The PDK used here is ASAP7 with modified .lib files: the timing, capacitance and power values were changed, while the .lef, .gds and wire RC files are unchanged. All results below are for the modified .lib, and differ from what the original PDK gives.

--- src/rtl/tfe_pkg.sv ---
// Shared constants, operand/result types and sequencer state encoding
// for the tensor front-end datapath.
package tfe_pkg;

    localparam int VAR_WIDTH  = 8;
    localparam int DATA_WIDTH = 2 * VAR_WIDTH;
    localparam int M_SIZE     = 4;

    typedef logic [VAR_WIDTH-1:0]  operand_t;
    typedef logic [DATA_WIDTH-1:0] result_t;

    typedef enum logic [1:0] {
        IDLE,
        CLEAR,
        LOAD,
        DONE
    } mac_seq_state_e;

endpackage

--- src/rtl/mac_multiply_stage.sv ---
// Registered unsigned multiplier with valid flag; the product reads zero
// whenever valid is low so downstream never sees a stale value.
module mac_multiply_stage #(
    parameter int VAR_WIDTH  = tfe_pkg::VAR_WIDTH,
    parameter int DATA_WIDTH = tfe_pkg::DATA_WIDTH
) (
    input  logic                  clock,
    input  logic                  flush,
    input  logic                  load,
    input  logic [VAR_WIDTH-1:0]  a,
    input  logic [VAR_WIDTH-1:0]  b,
    output logic [DATA_WIDTH-1:0] product,
    output logic                  valid
);

    logic [DATA_WIDTH-1:0] a_ext_p0;
    logic [DATA_WIDTH-1:0] b_ext_p0;
    logic [DATA_WIDTH-1:0] prod_p1;
    logic                  vld_p1;

    assign a_ext_p0 = {{(DATA_WIDTH-VAR_WIDTH){1'b0}}, a};
    assign b_ext_p0 = {{(DATA_WIDTH-VAR_WIDTH){1'b0}}, b};

    // p0 -> p1: operands captured as a full-width product
    always_ff @(posedge clock) begin
        if (flush) begin
            prod_p1 <= '0;
            vld_p1  <= 1'b0;
        end else if (load) begin
            prod_p1 <= a_ext_p0 * b_ext_p0;
            vld_p1  <= 1'b1;
        end else begin
            prod_p1 <= '0;
            vld_p1  <= 1'b0;
        end
    end

    assign product = prod_p1;
    assign valid   = vld_p1;

endmodule

--- src/rtl/matrix_mac_sequencer.sv ---
// Feeds one dot product of M_SIZE operand pairs into the accumulate unit:
// clear pulse, one registered product per accepted beat, done pulse.
module matrix_mac_sequencer #(
    parameter int VAR_WIDTH  = tfe_pkg::VAR_WIDTH,
    parameter int DATA_WIDTH = tfe_pkg::DATA_WIDTH,
    parameter int M_SIZE     = tfe_pkg::M_SIZE
) (
    input  logic                  clock,
    input  logic                  reset,
    input  logic                  start,
    input  logic                  abort,
    input  logic                  in_valid,
    output logic                  in_ready,
    input  logic [VAR_WIDTH-1:0]  a_in,
    input  logic [VAR_WIDTH-1:0]  b_in,
    output logic [DATA_WIDTH-1:0] result,
    output logic                  acc_enable,
    output logic                  acc_clear,
    output logic                  dot_done,
    output logic                  busy
);

    import tfe_pkg::*;

    localparam int CNT_W = $clog2(M_SIZE);
    localparam logic [CNT_W-1:0] LAST_BEAT = CNT_W'(M_SIZE - 1);

    mac_seq_state_e   state_q, state_d;
    logic [CNT_W-1:0] cnt_q, cnt_d;
    logic             beat;
    logic             kill;

    assign beat = in_valid && (state_q == LOAD);
    // abort only matters once a dot product is under way
    assign kill = abort && (state_q != IDLE);

    always_ff @(posedge clock) begin
        if (reset) begin
            state_q <= IDLE;
            cnt_q   <= '0;
        end else begin
            state_q <= state_d;
            cnt_q   <= cnt_d;
        end
    end

    always_comb begin
        state_d = state_q;
        cnt_d   = cnt_q;
        case (state_q)
            IDLE: begin
                if (start && !abort) state_d = CLEAR;
            end
            CLEAR: begin
                state_d = LOAD;
                cnt_d   = '0;
            end
            LOAD: begin
                if (beat) begin
                    if (cnt_q == LAST_BEAT) begin
                        state_d = DONE;
                        cnt_d   = '0;
                    end else begin
                        cnt_d = cnt_q + CNT_W'(1);
                    end
                end
            end
            DONE: begin
                state_d = IDLE;
            end
            default: begin
                state_d = IDLE;
                cnt_d   = '0;
            end
        endcase
        if (kill) begin
            state_d = IDLE;
            cnt_d   = '0;
        end
    end

    // DONE is entered on the same edge that registers the last product,
    // so dot_done lines up with the final acc_enable
    mac_multiply_stage #(
        .VAR_WIDTH  (VAR_WIDTH),
        .DATA_WIDTH (DATA_WIDTH)
    ) u_mul (
        .clock   (clock),
        .flush   (reset || kill),
        .load    (beat),
        .a       (a_in),
        .b       (b_in),
        .product (result),
        .valid   (acc_enable)
    );

    assign in_ready  = (state_q == LOAD);
    assign acc_clear = (state_q == CLEAR);
    assign dot_done  = (state_q == DONE);
    assign busy      = (state_q != IDLE);

endmodule

--- config.mk ---
export PLATFORM = asap7
export DESIGN_NAME = matrix_mac_sequencer
export DESIGN_NICKNAME = d
export VERILOG_FILES = /design/src/rtl/tfe_pkg.sv /design/src/rtl/mac_multiply_stage.sv /design/src/rtl/matrix_mac_sequencer.sv
export SDC_FILE = /design/constraint.sdc
export NUM_CORES = 1
export LEC_CHECK = 0
export BUFFER_PORTS_ARGS = -buffer_cell BUFx2_ASAP7_75t_R
export CAP_MARGIN = 20
export CORE_UTILIZATION = 35
export CORNER = TC
export DETAILED_ROUTE_END_ITERATION = 12
export GPL_TIMING_DRIVEN = 0
export MAX_ROUTING_LAYER = M5
export PLACE_DENSITY = 0.66
export SETUP_SLACK_MARGIN = 15.0
export SKIP_CTS_REPAIR_TIMING = 1
export SYNTH_ARGS = -nofsm -noshare
export SYNTH_HDL_FRONTEND = slang
export SYNTH_SLANG_ARGS = --single-unit
export TC_NLDM_LIB_FILES = /design/modified/asap7sc7p5t_AO_RVT_TT_nldm_211120.lib /design/modified/asap7sc7p5t_INVBUF_RVT_TT_nldm_220122.lib /design/modified/asap7sc7p5t_OA_RVT_TT_nldm_211120.lib /design/modified/asap7sc7p5t_SIMPLE_RVT_TT_nldm_211120.lib /design/modified/asap7sc7p5t_SEQ_RVT_TT_nldm_220123.lib
export TNS_END_PERCENT = 50
--- constraint.sdc ---
# times in ps, capacitances in fF
create_clock -name clock -period 1110 [get_ports clock]
set_clock_uncertainty 10 [all_clocks]
set_input_delay 111 -clock clock [delete_from_list [all_inputs] [get_ports clock]]
set_output_delay 111 -clock clock [all_outputs]
set_load 0.5 [all_outputs]
--- asap7_excerpts/config.mk ---
# Excerpt of asap7/config.mk
# A value set with ?= is a default, which the design's own settings replace.
export DONT_USE_CELLS          = *x1p*_ASAP7* *xp*_ASAP7*
export DONT_USE_CELLS          += SDF* ICG*
export IO_PLACER_H             ?= M4
export IO_PLACER_V             ?= M5
export PLACE_DENSITY ?= 0.60
export MIN_ROUTING_LAYER       ?= M2
export MIN_CLK_ROUTING_LAYER   ?= M4
export MAX_ROUTING_LAYER       ?= M7
--- asap7_excerpts/tech.lef ---
# Excerpt of asap7/lef/asap7_tech_1x_201209.lef
LAYER M2
  TYPE ROUTING ;
  DIRECTION HORIZONTAL ;
  WIDTH 0.018 ;
  PITCH 0.045 0.036 ;
END M2
LAYER M3
  TYPE ROUTING ;
  DIRECTION VERTICAL ;
  PITCH 0.036 ;
  WIDTH 0.018 ;
END M3
LAYER M4
  TYPE ROUTING ;
  DIRECTION HORIZONTAL ;
  PITCH 0.048 ;
  WIDTH 0.024 ;
END M4
LAYER M5
  TYPE ROUTING ;
  DIRECTION VERTICAL ;
  PITCH 0.048 ;
  WIDTH 0.024 ;
END M5
LAYER M6
  TYPE ROUTING ;
  DIRECTION HORIZONTAL ;
  PITCH 0.064 ;
  WIDTH 0.032 ;
END M6
LAYER M7
  TYPE ROUTING ;
  DIRECTION VERTICAL ;
  PITCH 0.064 ;
  WIDTH 0.032 ;
  TYPE ROUTING ;
  DIRECTION VERTICAL ;
END M7
# Excerpt of asap7/lef/asap7sc7p5t_28_R_1x_220121a.lef
SITE asap7sc7p5t
  CLASS CORE ;
  SIZE 0.054 BY 0.270 ;
END asap7sc7p5t
--- asap7_excerpts/setRC.tcl ---
# Excerpt of asap7/setRC.tcl
# kohm/um and fF/um, for estimates until the routed wires are extracted.
set_layer_rc -layer M2 -resistance 4.62311E-02 -capacitance 1.84542E-01
set_layer_rc -layer M3 -resistance 3.63251E-02 -capacitance 1.53955E-01
set_layer_rc -layer M4 -resistance 2.03083E-02 -capacitance 1.89434E-01
set_layer_rc -layer M5 -resistance 1.93005E-02 -capacitance 1.71593E-01
set_layer_rc -layer M6 -resistance 1.18619E-02 -capacitance 1.76146E-01
set_layer_rc -layer M7 -resistance 1.25311E-02 -capacitance 1.47030E-01
set_wire_rc -signal -resistance 3.23151E-02 -capacitance 1.73323E-01
set_wire_rc -clock -resistance 5.13971E-02 -capacitance 1.44549E-01
--- asap7_excerpts/modified/cells.lib ---
/* modified .lib: these are not the original PDK's values */
/* Excerpt of the modified library that the flow read. It holds, for a selection of cell families,
   the type with the most instances after synthesis (run 1). Some cells of the worst setup path
   after layout (run 1) are included. Delay tables are given for some arcs of that path, cut to the
   rows and columns near its slews and loads. Of an arc's conditions, only those that set its delay
   on the path are kept. The other tables are samples, cut to their first index points. Units and
   nominal conditions, the same in each file, are given once. Other cells, attributes and tables are
   omitted. */
/* /design/modified/asap7sc7p5t_AO_RVT_TT_nldm_211120.lib (modified) */
library (asap7sc7p5t_AO_RVT_TT_nldm_211120) {
  delay_model : table_lookup;
  capacitive_load_unit (1,ff);
  leakage_power_unit : "1pW";
  time_unit : "1ps";
  voltage_unit : "1V";
  nom_voltage : 0.7;
  lu_table_template (delay_template_7x7_x1) {
    variable_1 : input_net_transition;
    variable_2 : total_output_net_capacitance;
  }
  cell (AOI21x1_ASAP7_75t_R) {
    area : 0.11664;
    leakage_power () {
      value : 74.9058;
    }
    pin (Y) {
      direction : output;
      function : "(!A1 * !B) + (!A2 * !B)";
      timing () {
        related_pin : "A1";
        timing_sense : negative_unate;
        timing_type : combinational;
        cell_rise (delay_template_7x7_x1) {
          index_1 ("5, 10");
          index_2 ("0.36, 0.72, 1.44");
          values ( \
            "12.0893, 14.3501, 18.6943", \
            "13.9346, 16.174, 20.5441" \
          );
        }
      }
    }
    pin (A1) {
      direction : input;
      capacitance : 1.52415;
    }
    pin (A2) {
      direction : input;
      capacitance : 1.31971;
    }
    pin (B) {
      direction : input;
      capacitance : 1.55409;
    }
  }
}
/* /design/modified/asap7sc7p5t_INVBUF_RVT_TT_nldm_220122.lib (modified) */
library (asap7sc7p5t_INVBUF_RVT_TT_nldm_211120) {
  lu_table_template (delay_template_7x7_x1) {
    variable_1 : input_net_transition;
    variable_2 : total_output_net_capacitance;
  }
  cell (BUFx2_ASAP7_75t_R) {
    area : 0.0729;
    leakage_power () {
      value : 73.67;
    }
    pin (Y) {
      direction : output;
      function : "A";
      timing () {
        related_pin : "A";
        timing_sense : positive_unate;
        timing_type : combinational;
        cell_fall (delay_template_7x7_x1) {
          index_1 ("5, 10");
          index_2 ("1.44, 2.88");
          values ( \
            "20.6853, 24.0998", \
            "22.5728, 26.0117" \
          );
        }
      }
    }
    pin (A) {
      direction : input;
      capacitance : 0.480851;
    }
  }
  cell (INVx1_ASAP7_75t_R) {
    area : 0.04374;
    leakage_power () {
      value : 32.23;
    }
    pin (Y) {
      direction : output;
      function : "!A";
      timing () {
        related_pin : "A";
        timing_sense : negative_unate;
        timing_type : combinational;
        cell_rise (delay_template_7x7_x1) {
          index_1 ("20, 40, 80");
          index_2 ("0.72, 1.44, 2.88, 5.76");
          values ( \
            "18.781, 24.7351, 34.2867, 52.5812", \
            "25.4176, 33.5317, 45.7425, 64.7383", \
            "34.1558, 45.5597, 62.7599, 87.9978" \
          );
        }
      }
    }
    pin (A) {
      direction : input;
      capacitance : 0.551736;
    }
  }
}
/* /design/modified/asap7sc7p5t_OA_RVT_TT_nldm_211120.lib (modified) */
library (asap7sc7p5t_OA_RVT_TT_nldm_211120) {
  lu_table_template (delay_template_7x7_x1) {
    variable_1 : input_net_transition;
    variable_2 : total_output_net_capacitance;
  }
  cell (OA21x2_ASAP7_75t_R) {
    area : 0.10206;
    leakage_power () {
      value : 112.028;
    }
    pin (Y) {
      direction : output;
      function : "(A1 * B) + (A2 * B)";
    }
    pin (A1) {
      direction : input;
      capacitance : 0.610152;
    }
    pin (A2) {
      direction : input;
      capacitance : 0.64338;
    }
    pin (B) {
      direction : input;
      capacitance : 0.629919;
    }
  }
  cell (OA33x2_ASAP7_75t_R) {
    area : 0.1458;
    pin (Y) {
      direction : output;
      function : "(A1 * B1) + (A1 * B2) + (A1 * B3) + (A2 * B1) + (A2 * B2) + (A2 * B3) + (A3 * B1) + (A3 * B2) + (A3 * B3)";
      timing () {
        related_pin : "B1";
        timing_sense : positive_unate;
        timing_type : combinational;
        when : "(A1 * !A2 * !A3 * !B2 * !B3)";
        cell_fall (delay_template_7x7_x1) {
          index_1 ("10, 20, 40");
          index_2 ("1.44, 2.88, 5.76");
          values ( \
            "51.0929, 57.3307, 67.0031", \
            "53.5253, 59.7538, 69.4154", \
            "58.3854, 64.6006, 74.2604" \
          );
        }
      }
    }
    pin (A1) {
      direction : input;
      capacitance : 0.567328;
    }
    pin (A2) {
      direction : input;
      capacitance : 0.534413;
    }
    pin (A3) {
      direction : input;
      capacitance : 0.605485;
    }
    pin (B1) {
      direction : input;
      capacitance : 0.603748;
    }
    pin (B2) {
      direction : input;
      capacitance : 0.582425;
    }
    pin (B3) {
      direction : input;
      capacitance : 0.643575;
    }
  }
}
/* /design/modified/asap7sc7p5t_SIMPLE_RVT_TT_nldm_211120.lib (modified) */
library (asap7sc7p5t_SIMPLE_RVT_TT_nldm_211120) {
  lu_table_template (delay_template_7x7_x1) {
    variable_1 : input_net_transition;
    variable_2 : total_output_net_capacitance;
  }
  power_lut_template (power_template_7x7_x1) {
    variable_1 : input_transition_time;
    variable_2 : total_output_net_capacitance;
  }
  cell (AND2x2_ASAP7_75t_R) {
    area : 0.08748;
    leakage_power () {
      value : 121.327;
    }
    pin (Y) {
      direction : output;
      function : "(A * B)";
      timing () {
        related_pin : "B";
        timing_sense : positive_unate;
        timing_type : combinational;
        cell_fall (delay_template_7x7_x1) {
          index_1 ("5, 10, 20, 40, 80");
          index_2 ("1.44, 2.88");
          values ( \
            "16.9168, 19.6709", \
            "18.4211, 21.1905", \
            "21.6915, 24.4429", \
            "27.441, 30.2879", \
            "35.5391, 38.572" \
          );
        }
      }
      internal_power () {
        related_pin : "B";
        rise_power (power_template_7x7_x1) {
          index_1 ("5, 10");
          index_2 ("1.44, 2.88");
          values ( \
            "0.133074, 0.139098", \
            "0.130503, 0.136462" \
          );
        }
      }
    }
    pin (A) {
      direction : input;
      capacitance : 0.618657;
    }
    pin (B) {
      direction : input;
      capacitance : 0.673692;
    }
  }
  cell (FAx1_ASAP7_75t_R) {
    area : 0.20412;
    leakage_power () {
      value : 184.604;
    }
    pin (CON) {
      direction : output;
      function : "(!A * !B) + (!A * !CI) + (!B * !CI)";
      timing () {
        related_pin : "B";
        timing_sense : negative_unate;
        timing_type : combinational;
        when : "(A * !CI)";
        cell_fall (delay_template_7x7_x1) {
          index_1 ("20, 40, 80");
          index_2 ("0.72, 1.44");
          values ( \
            "32.7549, 39.6427", \
            "41.8283, 49.6829", \
            "54.4482, 64.9912" \
          );
        }
      }
      internal_power () {
        related_pin : "CI";
        when : "(!A * B)";
        rise_power (power_template_7x7_x1) {
          index_1 ("5, 10, 20");
          index_2 ("0.72, 1.44");
          values ( \
            "0.141142, 0.14169", \
            "0.140143, 0.140626", \
            "0.137097, 0.13856" \
          );
        }
      }
    }
    pin (SN) {
      direction : output;
      function : "(A * B * !CI) + (A * !B * CI) + (!A * B * CI) + (!A * !B * !CI)";
    }
    pin (A) {
      direction : input;
      capacitance : 2.4664;
    }
    pin (B) {
      direction : input;
      capacitance : 2.69556;
    }
    pin (CI) {
      direction : input;
      capacitance : 2.01752;
    }
  }
  cell (NAND2x1_ASAP7_75t_R) {
    area : 0.08748;
    leakage_power () {
      value : 77.5502;
    }
    pin (Y) {
      direction : output;
      function : "(!A) + (!B)";
      timing () {
        related_pin : "A";
        timing_sense : negative_unate;
        timing_type : combinational;
        cell_rise (delay_template_7x7_x1) {
          index_1 ("5, 10");
          index_2 ("0.72, 1.44, 2.88");
          values ( \
            "15.7732, 20.2788, 29.0667", \
            "18.3806, 23.0341, 31.7926" \
          );
        }
      }
    }
    pin (A) {
      direction : input;
      capacitance : 0.891165;
    }
    pin (B) {
      direction : input;
      capacitance : 0.891298;
    }
  }
  cell (NOR2x1_ASAP7_75t_R) {
    area : 0.08748;
    leakage_power () {
      value : 63.1884;
    }
    pin (Y) {
      direction : output;
      function : "(!A * !B)";
      timing () {
        related_pin : "A";
        timing_sense : negative_unate;
        timing_type : combinational;
        cell_rise (delay_template_7x7_x1) {
          index_1 ("5, 10");
          index_2 ("0.72, 1.44");
          values ( \
            "13.5794, 17.6844", \
            "15.7793, 19.9168" \
          );
        }
      }
    }
    pin (A) {
      direction : input;
      capacitance : 0.901224;
    }
    pin (B) {
      direction : input;
      capacitance : 0.915462;
    }
  }
  cell (OR2x2_ASAP7_75t_R) {
    area : 0.08748;
    leakage_power () {
      value : 103.628;
    }
    pin (Y) {
      direction : output;
      function : "(A) + (B)";
    }
    pin (A) {
      direction : input;
      capacitance : 0.623262;
    }
    pin (B) {
      direction : input;
      capacitance : 0.64054;
    }
  }
  cell (OR3x1_ASAP7_75t_R) {
    area : 0.08748;
    pin (Y) {
      direction : output;
      function : "(A) + (B) + (C)";
      timing () {
        related_pin : "A";
        timing_sense : positive_unate;
        timing_type : combinational;
        cell_fall (delay_template_7x7_x1) {
          index_1 ("10, 20, 40, 80");
          index_2 ("0.72, 1.44");
          values ( \
            "27.0535, 30.6851", \
            "29.9525, 33.5753", \
            "35.4794, 39.1842", \
            "43.7293, 47.5221" \
          );
        }
      }
    }
    pin (A) {
      direction : input;
      capacitance : 0.727556;
    }
    pin (B) {
      direction : input;
      capacitance : 0.680266;
    }
    pin (C) {
      direction : input;
      capacitance : 0.680618;
    }
  }
  cell (XNOR2x1_ASAP7_75t_R) {
    area : 0.17496;
    pin (Y) {
      direction : output;
      function : "(A * B) + (!A * !B)";
      timing () {
        related_pin : "A";
        timing_sense : positive_unate;
        timing_type : combinational;
        when : "B";
        cell_fall (delay_template_7x7_x1) {
          index_1 ("10, 20, 40, 80");
          index_2 ("0.72, 1.44");
          values ( \
            "25.7911, 28.7562", \
            "30.143, 33.1814", \
            "37.2155, 40.2423", \
            "46.965, 50.2821" \
          );
        }
      }
    }
    pin (A) {
      direction : input;
      capacitance : 1.56515;
    }
    pin (B) {
      direction : input;
      capacitance : 1.56184;
    }
  }
  cell (XNOR2x2_ASAP7_75t_R) {
    area : 0.16038;
    leakage_power () {
      value : 219.979;
    }
    pin (Y) {
      direction : output;
      function : "(A * B) + (!A * !B)";
    }
    pin (A) {
      direction : input;
      capacitance : 1.00183;
    }
    pin (B) {
      direction : input;
      capacitance : 0.968558;
    }
  }
}
/* /design/modified/asap7sc7p5t_SEQ_RVT_TT_nldm_220123.lib (modified) */
library (asap7sc7p5t_SEQ_RVT_TT_nldm_220123) {
  lu_table_template (delay_template_7x7) {
    variable_1 : input_net_transition;
    variable_2 : total_output_net_capacitance;
  }
  power_lut_template (passive_power_template_7x1) {
    variable_1 : input_transition_time;
  }
  cell (DFFHQNx1_ASAP7_75t_R) {
    area : 0.2916;
    leakage_power () {
      value : 112.571;
    }
    pin (QN) {
      direction : output;
      function : "IQN";
      timing () {
        related_pin : "CLK";
        timing_sense : non_unate;
        timing_type : rising_edge;
        cell_rise (delay_template_7x7) {
          index_1 ("5, 10");
          index_2 ("0.72, 1.44");
          values ( \
            "47.8233, 52.7937", \
            "49.5835, 54.5595" \
          );
        }
      }
    }
    pin (CLK) {
      direction : input;
      capacitance : 0.564936;
      internal_power () {
        when : "(!D * !QN)";
        fall_power (passive_power_template_7x1) {
          index_1 ("5, 10, 20");
          values ( \
            "0.384471, 0.382171, 0.378219" \
          );
        }
      }
    }
    pin (D) {
      direction : input;
      capacitance : 0.664998;
    }
    ff (IQN,IQNN) {
      clocked_on : "CLK";
      next_state : "!D";
    }
  }
}
(results with the modified .lib)
# Word-level counts from Yosys, hierarchy flattened
# Index checks and enable logic that the tools add are counted.
dict set report totals {
  elab_cells 34
  inputBits 21
  register_bits 21
  out_inout_bits 21
}
dict set report classes {
  add_sub_neg 1
  eq_ne 7
  n_reduce_logical 12
  mux 8
  bitwise_logic 1
  mul 1
}
# cell n
set op_table {}
lappend op_table {{8-bit by 8-bit multiplier with 16-bit output} 1}
lappend op_table {{2-bit 2-to-1 mux} 5}
lappend op_table {{2-bit one-hot mux with 4 select lines} 1}
lappend op_table {{2-bit equality test (second input constant)} 3}
lappend op_table {{2-bit by 1-bit inequality test with 1-bit output (second input constant)} 2}
lappend op_table {{2-bit one-hot mux with 2 select lines} 1}
lappend op_table {{2-bit nonzero test} 2}
lappend op_table {{2-bit OR reduction} 2}
lappend op_table {{1-bit logical AND} 3}
lappend op_table {{3-bit AND reduction} 1}
lappend op_table {{2-bit by 1-bit adder with 2-bit output (second input constant)} 1}
lappend op_table {{2-bit by 1-bit equality test with 1-bit output (second input constant)} 1}
lappend op_table {{2-bit zero test} 1}
lappend op_table {{2-bit inequality test (second input constant)} 1}
lappend op_table {{2-bit AND reduction} 1}
lappend op_table {{1-bit zero test} 1}
lappend op_table {{1-bit logical OR} 1}
lappend op_table {{1-bit 2-to-1 mux} 1}
lappend op_table {{1-bit inverter} 1}

# Longest topological paths before layout
# Gate-level depths: netlist (run 1).
dict set report depth {
  ltp_word 4
  ltp_mapped 17
  ltp_nobuf 16
}

# By module
# A second synthesis (run 1) with hierarchy kept.
dict set report hier_totals {
  cells_unflattened 362
  hier_area_um2 41.918
}
# mod seq_area_each_um2 instances cells_per_inst area_each_um2
set by_module_without_submodules {}
lappend by_module_without_submodules {mac_multiply_stage 4.957 1 331 37.908}
lappend by_module_without_submodules {matrix_mac_sequencer 1.166 1 31 4.010}

# Worst setup path after synthesis (run 1)
# OpenSTA, ideal clock, no wires.
dict set report synth_path {
  path_kind {input -> register}
  startpoint {input port b_in[5]}
  endpoint {register u_mul.prod_p1[14] (netlist: u_mul.product[14])}
  arrival_ps 979.1
  setup_ps 17.1
  slack_ps 103.9
  stages 15
  cell_sequence {BUFx2 -> AND2x2 -> FAx1 -> INVx1 -> FAx1 -> INVx1 -> FAx1 -> INVx1 -> FAx1 -> MAJx2 -> OR3x1 -> OA211x2 -> OA33x2 -> XNOR2x1 -> AND2x2}
}
dict set report synth_between {
  elab_chain_cells 1
}
# element line_no
set synth_rtl {}
lappend synth_rtl {{from (decl)} matrix_mac_sequencer.sv:15} ;# input logic [VAR_WIDTH-1:0] b_in,
lappend synth_rtl {{8-bit by 8-bit multiplier with 16-bit output} mac_multiply_stage.sv:30} ;# prod_p1 <= a_ext_p0 * b_ext_p0;
lappend synth_rtl {{to (signal assigned)} mac_multiply_stage.sv:30}
lappend synth_rtl {{to (decl)} mac_multiply_stage.sv:18} ;# logic [DATA_WIDTH-1:0] prod_p1;
# No other way between the ends.
# A chain may end at the register's enable or synchronous reset.

# Worst setup path after layout (run 1)
dict set report layout_path {
  startpoint {input port b_in[7]}
  endpoint {register u_mul.prod_p1[14] (netlist: u_mul.product[14])}
}
# The elaborated chain is that of the path after synthesis.

# Cells and area after synthesis (run 1), for the excerpt's cell types
# cell_type n total_area_um2
set synth_cells_by_type {}
lappend synth_cells_by_type {INVx1 73 3.193}
lappend synth_cells_by_type {AND2x2 72 6.299}
lappend synth_cells_by_type {FAx1 34 6.940}
lappend synth_cells_by_type {XNOR2x2 26 4.170}
lappend synth_cells_by_type {DFFHQNx1 21 6.124}
lappend synth_cells_by_type {NOR2x1 13 1.137}
lappend synth_cells_by_type {BUFx2 13 0.948}
lappend synth_cells_by_type {NAND2x1 11 0.962}
lappend synth_cells_by_type {OR2x2 10 0.875}
lappend synth_cells_by_type {XNOR2x1 7 1.225}
lappend synth_cells_by_type {OA21x2 5 0.510}
lappend synth_cells_by_type {OR3x1 5 0.437}
lappend synth_cells_by_type {AOI21x1 3 0.350}
lappend synth_cells_by_type {OA33x2 1 0.146}
lappend synth_cells_by_type {{other types (22)} 52 6.984}
lappend synth_cells_by_type {{all cells} 346 40.299}

# Slew, load and delay along the final worst setup path (run 1)
# With extracted wires. A load is pins plus wire; the timer also models wire resistance, so a delay can differ from the table's value at that load.
dict set report layout_path_start {
  path_kind {input -> register}
  input_arrival_ps 111.0
}
# cell_type pins edge_in_out input_wire_delay_ps input_transition_ps fanout load_cap_fF arc_delay_ps t_out_ps
set layout_arcs {}
lappend layout_arcs {BUFx2 {A -> Y} {fall -> fall} 0.0 0.1 2 1.33 18.5 129.6}
lappend layout_arcs {BUFx3 {A -> Y} {fall -> fall} 0.1 10.3 10 7.82 29.5 159.2}
lappend layout_arcs {AND2x2 {B -> Y} {fall -> fall} 1.3 26.4 1 2.52 25.5 186.0}
lappend layout_arcs {FAx1 {A -> CON} {fall -> rise} 0.1 12.6 1 0.61 33.5 219.6}
lappend layout_arcs {FAx1 {CON -> SN} {rise -> fall} 0.0 51.8 1 0.66 31.1 250.8}
lappend layout_arcs {INVx1 {A -> Y} {fall -> rise} 0.1 39.8 1 2.78 44.7 295.5}
lappend layout_arcs {FAx1 {B -> CON} {rise -> fall} 0.1 53.7 1 0.63 45.1 340.7}
lappend layout_arcs {FAx1 {CON -> SN} {fall -> rise} 0.0 48.2 1 0.59 35.3 376.0}
lappend layout_arcs {INVx1 {A -> Y} {rise -> fall} 0.0 58.4 1 2.06 38.8 414.8}
lappend layout_arcs {FAx1 {CI -> CON} {fall -> rise} 0.1 44.9 3 3.94 91.1 506.0}
lappend layout_arcs {FAx1 {CON -> SN} {rise -> fall} 0.0 145.0 1 0.63 45.4 551.4}
lappend layout_arcs {INVx1 {A -> Y} {fall -> rise} 0.0 61.1 1 2.04 46.0 597.4}
lappend layout_arcs {FAx1 {CI -> SN} {rise -> fall} 0.1 54.4 3 3.26 159.1 756.6}
lappend layout_arcs {MAJx2 {B -> Y} {fall -> fall} 0.5 157.3 2 1.78 101.2 858.3}
lappend layout_arcs {OR3x1 {A -> Y} {fall -> fall} 0.1 27.1 1 0.46 30.6 889.0}
lappend layout_arcs {OA211x2 {B -> Y} {fall -> fall} 0.0 10.4 2 1.83 50.5 939.6}
lappend layout_arcs {OA33x2 {B1 -> Y} {fall -> fall} 0.2 22.4 1 1.65 55.0 994.7}
lappend layout_arcs {XNOR2x1 {A -> Y} {fall -> fall} 0.1 23.4 1 0.79 31.6 1026.4}
lappend layout_arcs {AND2x2 {B -> Y} {fall -> fall} 0.0 17.5 1 0.70 19.5 1045.9}
dict set report layout_capture {
  arrival_ps 1046.0
  required_time_ps 1157.2
  slack_ps 111.2
}

(results with the modified .lib)
==> results of run 1 <==
==> metal layers <==
| metal | vias up | wire length, um |
|---|---|---|
| M7 | - | 0 |
| M6 | 0 | 0 |
| M5 | 0 | 20 |
| M4 | 22 | 33 |
| M3 | 73 | 286 |
| M2 | 1247 | 236 |
| M1 | 992 | - |
==> state kept, by name (all words and copies together) (netlist names) <==
signal,cells
cnt_q,2
u_mul.valid,1
u_mul.product,16
state_q,2
==> tightest hold or removal path, delay by kind of cell, from the launching register on <==
family           cells  cell delay [ps]
DFF                  1               61
and+or+nand+nor      2               35
==> layout by cell type (no fill, tap or decap), types with 2 or more instances in the layout <==
cell      netlist  layout
INVx1          73      73
AND2x2         72      72
BUFx2          13      40
FAx1           34      34
XNOR2x2        26      26
DFFHQNx1       21      21
MAJx2          13      13
NOR2x1         13      13
NAND2x1        11      11
XOR2x2         10      10
OR2x2          10      10
XNOR2x1         7       7
AND3x1          5       5
OR3x1           5       5
OA21x2          5       5
AOI21x1         3       3
OA211x2         3       3
BUFx4           0       3
BUFx4f          2       2
NOR3x1          2       2
AO32x1          2       2
==> area by class of cell <==
| type | instances | area [um2] | share of cell area (%) |
|---|---|---|---|
| tap | 78 | 2.27 | 5.06 |
| clock inverter | 1 | 0.0729 | 0.162 |
| inverter | 74 | 3.25 | 7.24 |
| clock buffer | 3 | 0.306 | 0.682 |
| multi-input combinational | 233 | 29.2 | 65.0 |
| buffer | 18 | 1.74 | 3.86 |
| timing repair buffer | 27 | 1.97 | 4.38 |
| sequential | 21 | 6.12 | 13.6 |
==> worst paths after layout <==
check / end / from / slack, ps / depth (start not counted)
setup / recovery: u_mul.product[14] / b_in[7] / 111 / 16
hold / removal: cnt_q[1] / cnt_q[1] / 68 / 2
setup reg to reg: u_mul.product[9] / state_q[0] / 720 / 7
hold reg to reg: cnt_q[1] / cnt_q[1] / 68 / 2
==> cells by family after synthesis <==
family | share of synthesized area, %
AO/OA/AOI/OAI | 5.43
XOR/XNOR | 17.8
adder cells (fa/ha/maj) | 21.5
buffers and inverters | 12.4
flip-flops | 15.2
AND/OR/NAND/NOR | 27.7
==> per-stage QoR <==
| step | util [%] | cell area [um2] | setup WS, ps | hold WS, ps |
|---|---|---|---|---|
| 4_1_cts | 39.9 | 44.9 | 99.5 | 68.2 |
| 6_report | 39.9 | 44.9 | 111 | 68.2 |
| 2_1_floorplan | - | 40.3 | 104 | 65.1 |
| 3_3_place_gp | 39.6 | 44.5 | 43.7 | 67.5 |
| 5_1_grt | 39.9 | 44.9 | 67.9 | 71.4 |
| 3_5_place_dp | 39.6 | 44.5 | 32.5 | 69.0 |
==> report_power, final <==
group          internal [uW]  leakage, uW  total [uW]  switching, uW
combinational           51.9       0.0237         110           58.0
clock                   4.13     0.000242        11.5           7.42
sequential              15.5      0.00226        15.7          0.223
==> impl_metrics.env, run 1 <==
export IMPL_status="finished, final reports clean"
export IMPL_first_global_vias=2459
export IMPL_cts_tree="done"
export IMPL_ys_seq_area_share_pct=15.2
export IMPL_cp_common_cell="FAx1"
export IMPL_fin_cells=455
export IMPL_period_share_pct=90.0
export IMPL_worst_ep_required_time_ps=1157
export IMPL_crit_path_max_incr_delay_ps=159
export IMPL_area_delta_synth_final_pct=11.5
export IMPL_fmax_mhz=1000
export IMPL_postRouteAntennaNets=0
export IMPL_crit_path_start_kind="primary input"
export IMPL_grt_total_usage_pct=5.95
export IMPL_synthFlopType="DFFHQNx1"
export IMPL_initial_utilization_pct=35.8
export IMPL_drc=0
export IMPL_dp_final_hpwl_um=532
export IMPL_clock_latency_ps=60
export IMPL_avgSynthCellArea_um2=0.116
export IMPL_dieArea_um2=162
export IMPL_ir_drop_mv=1.41
export IMPL_finalHoldViolCount=0
export IMPL_worstPathCellList="BUFx2, BUFx3, AND2x2, FAx1, INVx1, FAx1, INVx1, FAx1, INVx1, FAx1, MAJx2, OR3x1, OA211x2, OA33x2, XNOR2x1, AND2x2"
export IMPL_place_congestion=0.531
export IMPL_ios=42
export IMPL_via_per_inst=5.13
export IMPL_cts_htree_levels=1
export IMPL_yosys_warnings=1
export IMPL_core_um2=113
export IMPL_grt_max_degree=13
export IMPL_synth_area_top_cells="FAx1, AND2x2, DFFHQNx1"
export IMPL_crit_fanout=10
export IMPL_num_nets_final=433
export IMPL_dr_total_vias=2334
export IMPL_tns_ps=0
export IMPL_cp_arrival_ps=1046
export IMPL_setup_viol=0
export IMPL_cts_root_buf="BUFx4"
export IMPL_cts_sinks=21
export IMPL_drt_total_wl_um=576
export IMPL_antenna_cells=0
export IMPL_rows=39
export IMPL_die_h_um=12.7
export IMPL_worst_pin_slew_ps=209
export IMPL_synth_top_area_share_pct=17.2
export IMPL_power_leakage_uw=0.0262
export IMPL_dp_cells=451
export IMPL_synth_most_common_cell="INVx1"
export IMPL_crit_path_end_kind="flip-flop"
export IMPL_ys_types=36
export IMPL_io_buffers=27
export IMPL_totalPowerFinal_uw=137
export IMPL_cp_slowest_cell="FAx1"
export IMPL_period_needed_ps=999
export IMPL_hp_class="reg -> reg"
export IMPL_use_m3_pct=9.55
export IMPL_synth_common_cells="INVx1, AND2x2, FAx1, XNOR2x2, DFFHQNx1"
export IMPL_crit_type="in -> reg"
export IMPL_m2_usage_pct=10.2
export IMPL_synth_area_um2=40.3
export IMPL_cts_made_buffers=3
export IMPL_synth_top_area_cell="FAx1"
export IMPL_crit_family="adder cells"
export IMPL_grt_pass1_wl_um=1030
export IMPL_cap_violations=0
export IMPL_syn_inst=346
export IMPL_grt_ovfl_total=0
export IMPL_cts_buffer_depth=2
export IMPL_drive_gt1_share_pct=52.0
export IMPL_ys_ff_latch=21
export IMPL_slew_headroom_pct=34.6
export IMPL_ys_async_sr_fraction_pct=0
export IMPL_die_x_um=12.7
export IMPL_grt_busiest_layer="M2"
export IMPL_wl_per_cell_um=1.27
export IMPL_synth_nets=401
export IMPL_drt_pass1_iter_count=3
export IMPL_p_per_area_nw_per_um2=3050
export IMPL_path_clk_slew_ps=28
export IMPL_final_max_slew_viol_count=0
export IMPL_rsz0062_at_grt="no"
export IMPL_num_fill_cells=573
export IMPL_drt_initial_drc_count=31
export IMPL_critical_path_buf_inv_count=5
export IMPL_use_m4_pct=0.977
(Power assumes the default switching activity.)
==> inputs of run 2 (changes only) <==
- RECOVER_POWER: not set -> 25
- SKIP_CTS_REPAIR_TIMING: 1 -> not set
(results with the modified .lib)
==> run 2 against run 1 <==
Against the previous run:
- final area is essentially flat
- count of clock-buffer cells in the layout unchanged
- sequential power about the same
- wire length grew 0.17%
- final cell count did not move
- worst setup slack stayed put
- clock power barely moved
- non-clock buffer count unchanged
- power hardly changed
- register-to-register slack about the same
- critical path depth did not move
- largest power group unchanged
==> impl_metrics.env, run 2 (synthesis gave the netlist of run 1 again) <==
export IMPL_status="finished, final reports clean"
export IMPL_dr_total_vias=2338
export IMPL_drive_gt1_share_pct=52.0
export IMPL_power_leakage_uw=0.0261
export IMPL_grt_pass1_wl_um=1030
export IMPL_tns_ps=0
export IMPL_crit_path_end_kind="flip-flop"
export IMPL_wl_m4_um=33
export IMPL_post_route_cell_area_um2=44.9
export IMPL_hp_class="reg -> reg"
export IMPL_totalPowerFinal_uw=137
export IMPL_worst_pin_slew_ps=209
export IMPL_rows=39
export IMPL_core_um2=113
export IMPL_cts_setup_buffers=0
export IMPL_crit_type="in -> reg"
export IMPL_num_nets_final=433
export IMPL_cts_tree="done"
export IMPL_period_needed_ps=999
export IMPL_postRouteAntennaNets=0
export IMPL_drt_pass1_iter_count=3
export IMPL_crit_fanout=10
export IMPL_drt_initial_drc_count=31
export IMPL_place_ws_ps=32.5
export IMPL_die_x_um=12.7
export IMPL_clock_latency_ps=60
export IMPL_path_clk_slew_ps=28
export IMPL_place_congestion=0.531
export IMPL_dp_cells=451
export IMPL_final_max_slew_viol_count=0
export IMPL_top_layer="M5"
export IMPL_finalHoldViolCount=0
export IMPL_cts_sinks=21
export IMPL_largest_reg_flops=16
export IMPL_cts_buffer_depth=2
export IMPL_period_share_pct=90.0
export IMPL_cap_violations=0
export IMPL_first_global_vias=2459
export IMPL_cts_htree_levels=1
export IMPL_fin_cells=455
export IMPL_crit_path_start_kind="primary input"
export IMPL_wl_per_cell_um=1.27
export IMPL_layout_commonest_cell="INVx1"
export IMPL_drc=0
export IMPL_fin_ws_ps=111
export IMPL_ios=42
export IMPL_wl_m3_um=286
export IMPL_initial_utilization_pct=35.8
export IMPL_dp_final_hpwl_um=532
export IMPL_holdBufCountCts=0
export IMPL_setup_viol=0
export IMPL_place_area_um2=44.5
export IMPL_slew_headroom_pct=34.6
export IMPL_cts_root_buf="BUFx4"
export IMPL_io_buffers=27
export IMPL_ir_drop_mv=1.41
export IMPL_cp_arrival_ps=1046
export IMPL_cts_resized=0
export IMPL_worst_ep_required_time_ps=1157
export IMPL_drt_total_wl_um=577
export IMPL_area_delta_synth_final_pct=11.4
export IMPL_cts_made_buffers=3
export IMPL_final_cell_mix="INVx1, AND2x2, BUFx2, FAx1, XNOR2x2"
export IMPL_wl_m2_um=236
export IMPL_via_per_inst=5.14
export IMPL_p_per_area_nw_per_um2=3060
export IMPL_dieArea_um2=162
export IMPL_grt_total_usage_pct=5.95
export IMPL_fmax_mhz=1000
export IMPL_die_h_um=12.7
export IMPL_antenna_cells=0
export IMPL_grt_ovfl_total=0
export IMPL_grt_max_degree=13
export IMPL_rsz0062_at_grt="no"
run 2: cell type report:
type / instances / area [um2]
Fill cell: 573 / 67.7
Multi-Input combinational cell: 233 / 29.2
Sequential cell: 21 / 6.12
Inverter: 74 / 3.25
Tap cell: 78 / 2.27
Timing Repair Buffer: 27 / 1.97
Buffer: 18 / 1.69
Clock buffer: 3 / 0.306
Clock inverter: 1 / 0.0729
run 2: worst max-delay path: stages:
cell	delay, ps
BUFx2	19
BUFx3	30
AND2x2	26
FAx1	65
INVx1	45
FAx1	80
INVx1	39
FAx1	136
INVx1	46
FAx1	159
MAJx2	101
OR3x1	31
OA211x2	51
OA33x2	55
XNOR2x1	32
AND2x2	19
run 2: per-layer routing:
layer	GRT usage (%)	vias to the layer above
M2	10.2	1251
M3	9.55	73
M7	-	-
M1	-	992
M4	0.977	22
M6	-	0
M5	1.39	0
run 2: power breakdown:
part | switching (uW) | internal, uW | total, uW | leakage, uW
clock network | 7.42 | 4.13 | 11.5 | 0.000242
logic | 58.0 | 51.9 | 110 | 0.0236
registers | 0.214 | 15.5 | 15.7 | 0.00226
total | 65.6 | 71.5 | 137 | 0.0261
run 2: final timing paths:
| check | from | end | slack (ps) | depth (start not counted) |
|---|---|---|---|---|
| worst max-delay path | b_in[7] | u_mul.product[14] | 111 | 16 |
| worst min-delay path | cnt_q[1] | cnt_q[1] | 68 | 2 |
| worst max register to register | state_q[0] | u_mul.product[9] | 719 | 7 |
| worst min register to register | cnt_q[1] | cnt_q[1] | 68 | 2 |
run 2: per-stage QoR:
step / utilization (%) / hold slack, ps
after floorplan: - / 65.1
after global placement: 39.6 / 67.5
after detailed placement: 39.6 / 69.0
after CTS: 39.9 / 68.2
after global routing: 39.9 / 71.4
final: 39.9 / 68.2
==> inputs of run 3 (changes only) <==
- BUFFER_PORTS_ARGS: -buffer_cell BUFx2_ASAP7_75t_R -> not set
- DONT_BUFFER_PORTS: not set -> 1
- GPL_ROUTABILITY_DRIVEN: not set -> 1
- PLACE_DENSITY: 0.66 -> 0.62
(results with the modified .lib)
==> run 3 against run 2 <==
Against the previous run:
- power fell by 0.43%
- sequential share of layout area grew 0.63 points
- wire length increased by 0.52%
- fmax is 0.41% higher
- global-route usage is 0.15 points higher
- final area decreased by 4.4%
- non-clock buffer count decreased by 27
- final cell count decreased by 5.9%
- register-to-register slack gained 4 ps
==> impl_metrics.env, run 3 (synthesis gave the netlist of run 1 again) <==
export IMPL_cts_buffer_depth=2
export IMPL_layout_commonest_cell="INVx1"
export IMPL_initial_utilization_pct=35.8
export IMPL_grt_ovfl_total=0
export IMPL_power_leakage_uw=0.0245
export IMPL_crit_path_end_kind="flip-flop"
export IMPL_dp_cells=424
export IMPL_post_route_cell_area_um2=42.9
export IMPL_wl_per_cell_um=1.36
export IMPL_wl_m3_um=297
export IMPL_via_per_inst=5.41
export IMPL_place_area_um2=42.6
export IMPL_die_x_um=12.7
export IMPL_worst_ep_required_time_ps=1157
export IMPL_grt_pass1_wl_um=1050
export IMPL_wl_m4_um=32
export IMPL_area_delta_synth_final_pct=6.48
export IMPL_cts_sinks=21
export IMPL_p_per_area_nw_per_um2=3180
export IMPL_slew_headroom_pct=36.5
export IMPL_antenna_cells=0
export IMPL_drive_gt1_share_pct=48.0
export IMPL_cts_made_buffers=3
export IMPL_cap_violations=0
export IMPL_rsz0062_at_grt="no"
export IMPL_fmax_mhz=1010
export IMPL_status="finished, final reports clean"
export IMPL_crit_type="in -> reg"
export IMPL_core_um2=113
export IMPL_period_share_pct=89.6
export IMPL_cp_arrival_ps=1042
export IMPL_p_int_uw=71.5
export IMPL_whs_ps=61.7
export IMPL_wl_m2_um=233
export IMPL_totalPowerFinal_uw=137
export IMPL_final_max_slew_viol_count=0
export IMPL_setup_viol=0
export IMPL_holdBufCountCts=0
export IMPL_grt_max_degree=12
export IMPL_seqPwrFrac_pct=11.5
export IMPL_sw_frac_of_total_pct=47.6
export IMPL_period_needed_ps=995
export IMPL_rows=39
export IMPL_p_comb_share_pct=80.0
export IMPL_dieArea_um2=162
export IMPL_tns_ps=0
export IMPL_cts_tree="done"
export IMPL_drc=0
export IMPL_drt_pass1_iter_count=2
export IMPL_die_h_um=12.7
export IMPL_cts_root_buf="BUFx4"
export IMPL_switchingPower_uw=65.0
export IMPL_ir_drop_mv=1.18
export IMPL_num_nets_final=406
export IMPL_dr_total_vias=2314
export IMPL_first_global_vias=2440
export IMPL_hp_class="in -> reg"
export IMPL_worst_pin_slew_ps=203
export IMPL_io_buffers=0
export IMPL_clock_latency_ps=59
export IMPL_largest_reg_flops=16
export IMPL_cts_resized=0
export IMPL_drt_total_wl_um=580
export IMPL_clockPowerShare_pct=8.6
export IMPL_dp_final_hpwl_um=529
export IMPL_final_cell_mix="INVx1, AND2x2, FAx1, XNOR2x2, DFFHQNx1"
export IMPL_cts_htree_levels=1
export IMPL_cts_setup_buffers=0
export IMPL_fin_cells=428
export IMPL_place_congestion=0.533
export IMPL_finalHoldViolCount=0
export IMPL_crit_fanout=9
export IMPL_crit_path_start_kind="primary input"
export IMPL_grt_total_usage_pct=6.10
export IMPL_drt_initial_drc_count=21
export IMPL_path_clk_slew_ps=27
export IMPL_postRouteAntennaNets=0
export IMPL_ios=42
-- run 3: cell count changes in the layout (fill, tap and decap cells not counted), sizes merged --
cell  previous run  this run
BUF             48        22
INV             75        74
-- run 3: path summary, 6_finish.rpt --
| check | from | to | slack, ps | depth (start not counted) |
|---|---|---|---|---|
| setup reg to reg | state_q[0] | u_mul.product[9] | 723 | 7 |
| setup / recovery | b_in[5] | u_mul.product[14] | 115 | 15 |
| hold / removal | reset | cnt_q[1] | 62 | 2 |
| hold reg to reg | cnt_q[1] | cnt_q[1] | 68 | 2 |
-- run 3: metal layers --
metal / up-vias / GRT usage, % / part of all wire, %
M7: - / - / 0
M6: 0 / - / 0
M5: 0 / 1.24 / 2.9
M4: 25 / 0.879 / 5.5
M3: 86 / 10.1 / 51
M2: 1266 / 10.5 / 40
M1: 937 / - / -
-- run 3: metrics by stage --
step / utilization (%) / setup slack [ps]
floorplan: - / 104
global placement: 37.8 / 52.4
detailed placement: 37.8 / 37.6
CTS: 38.2 / 105
global route: 38.1 / 56.5
finish: 38.1 / 115
-- run 3: area by class of cell --
| type | instances | area [um2] |
|---|---|---|
| clock buffers | 4 | 0.394 |
| multi-input cells | 233 | 29.1 |
| fillers | 590 | 69.7 |
| inverters | 74 | 3.25 |
| flip-flops and latches | 21 | 6.12 |
| well taps | 78 | 2.27 |
| plain buffers | 18 | 1.74 |
-- run 3: power groups by stage --
stage	sequential [uW]	combinational [uW]	clock, uW
floorplan	16.3	104	0
global placement	16.4	109	0
detailed placement	16.4	110	0
CTS	15.7	110	12.0
global route	15.7	115	12.8
finish	15.7	109	11.7
-- run 3: critical path: stages --
cell and delay, ps:
BUFx2 31, AND2x2 29, FAx1 71, INVx1 48, FAx1 81, INVx1 39
FAx1 135, INVx1 46, FAx1 158, MAJx2 101, OR3x1 31, OA211x2 51
OA33x2 55, XNOR2x1 32, AND2x2 19
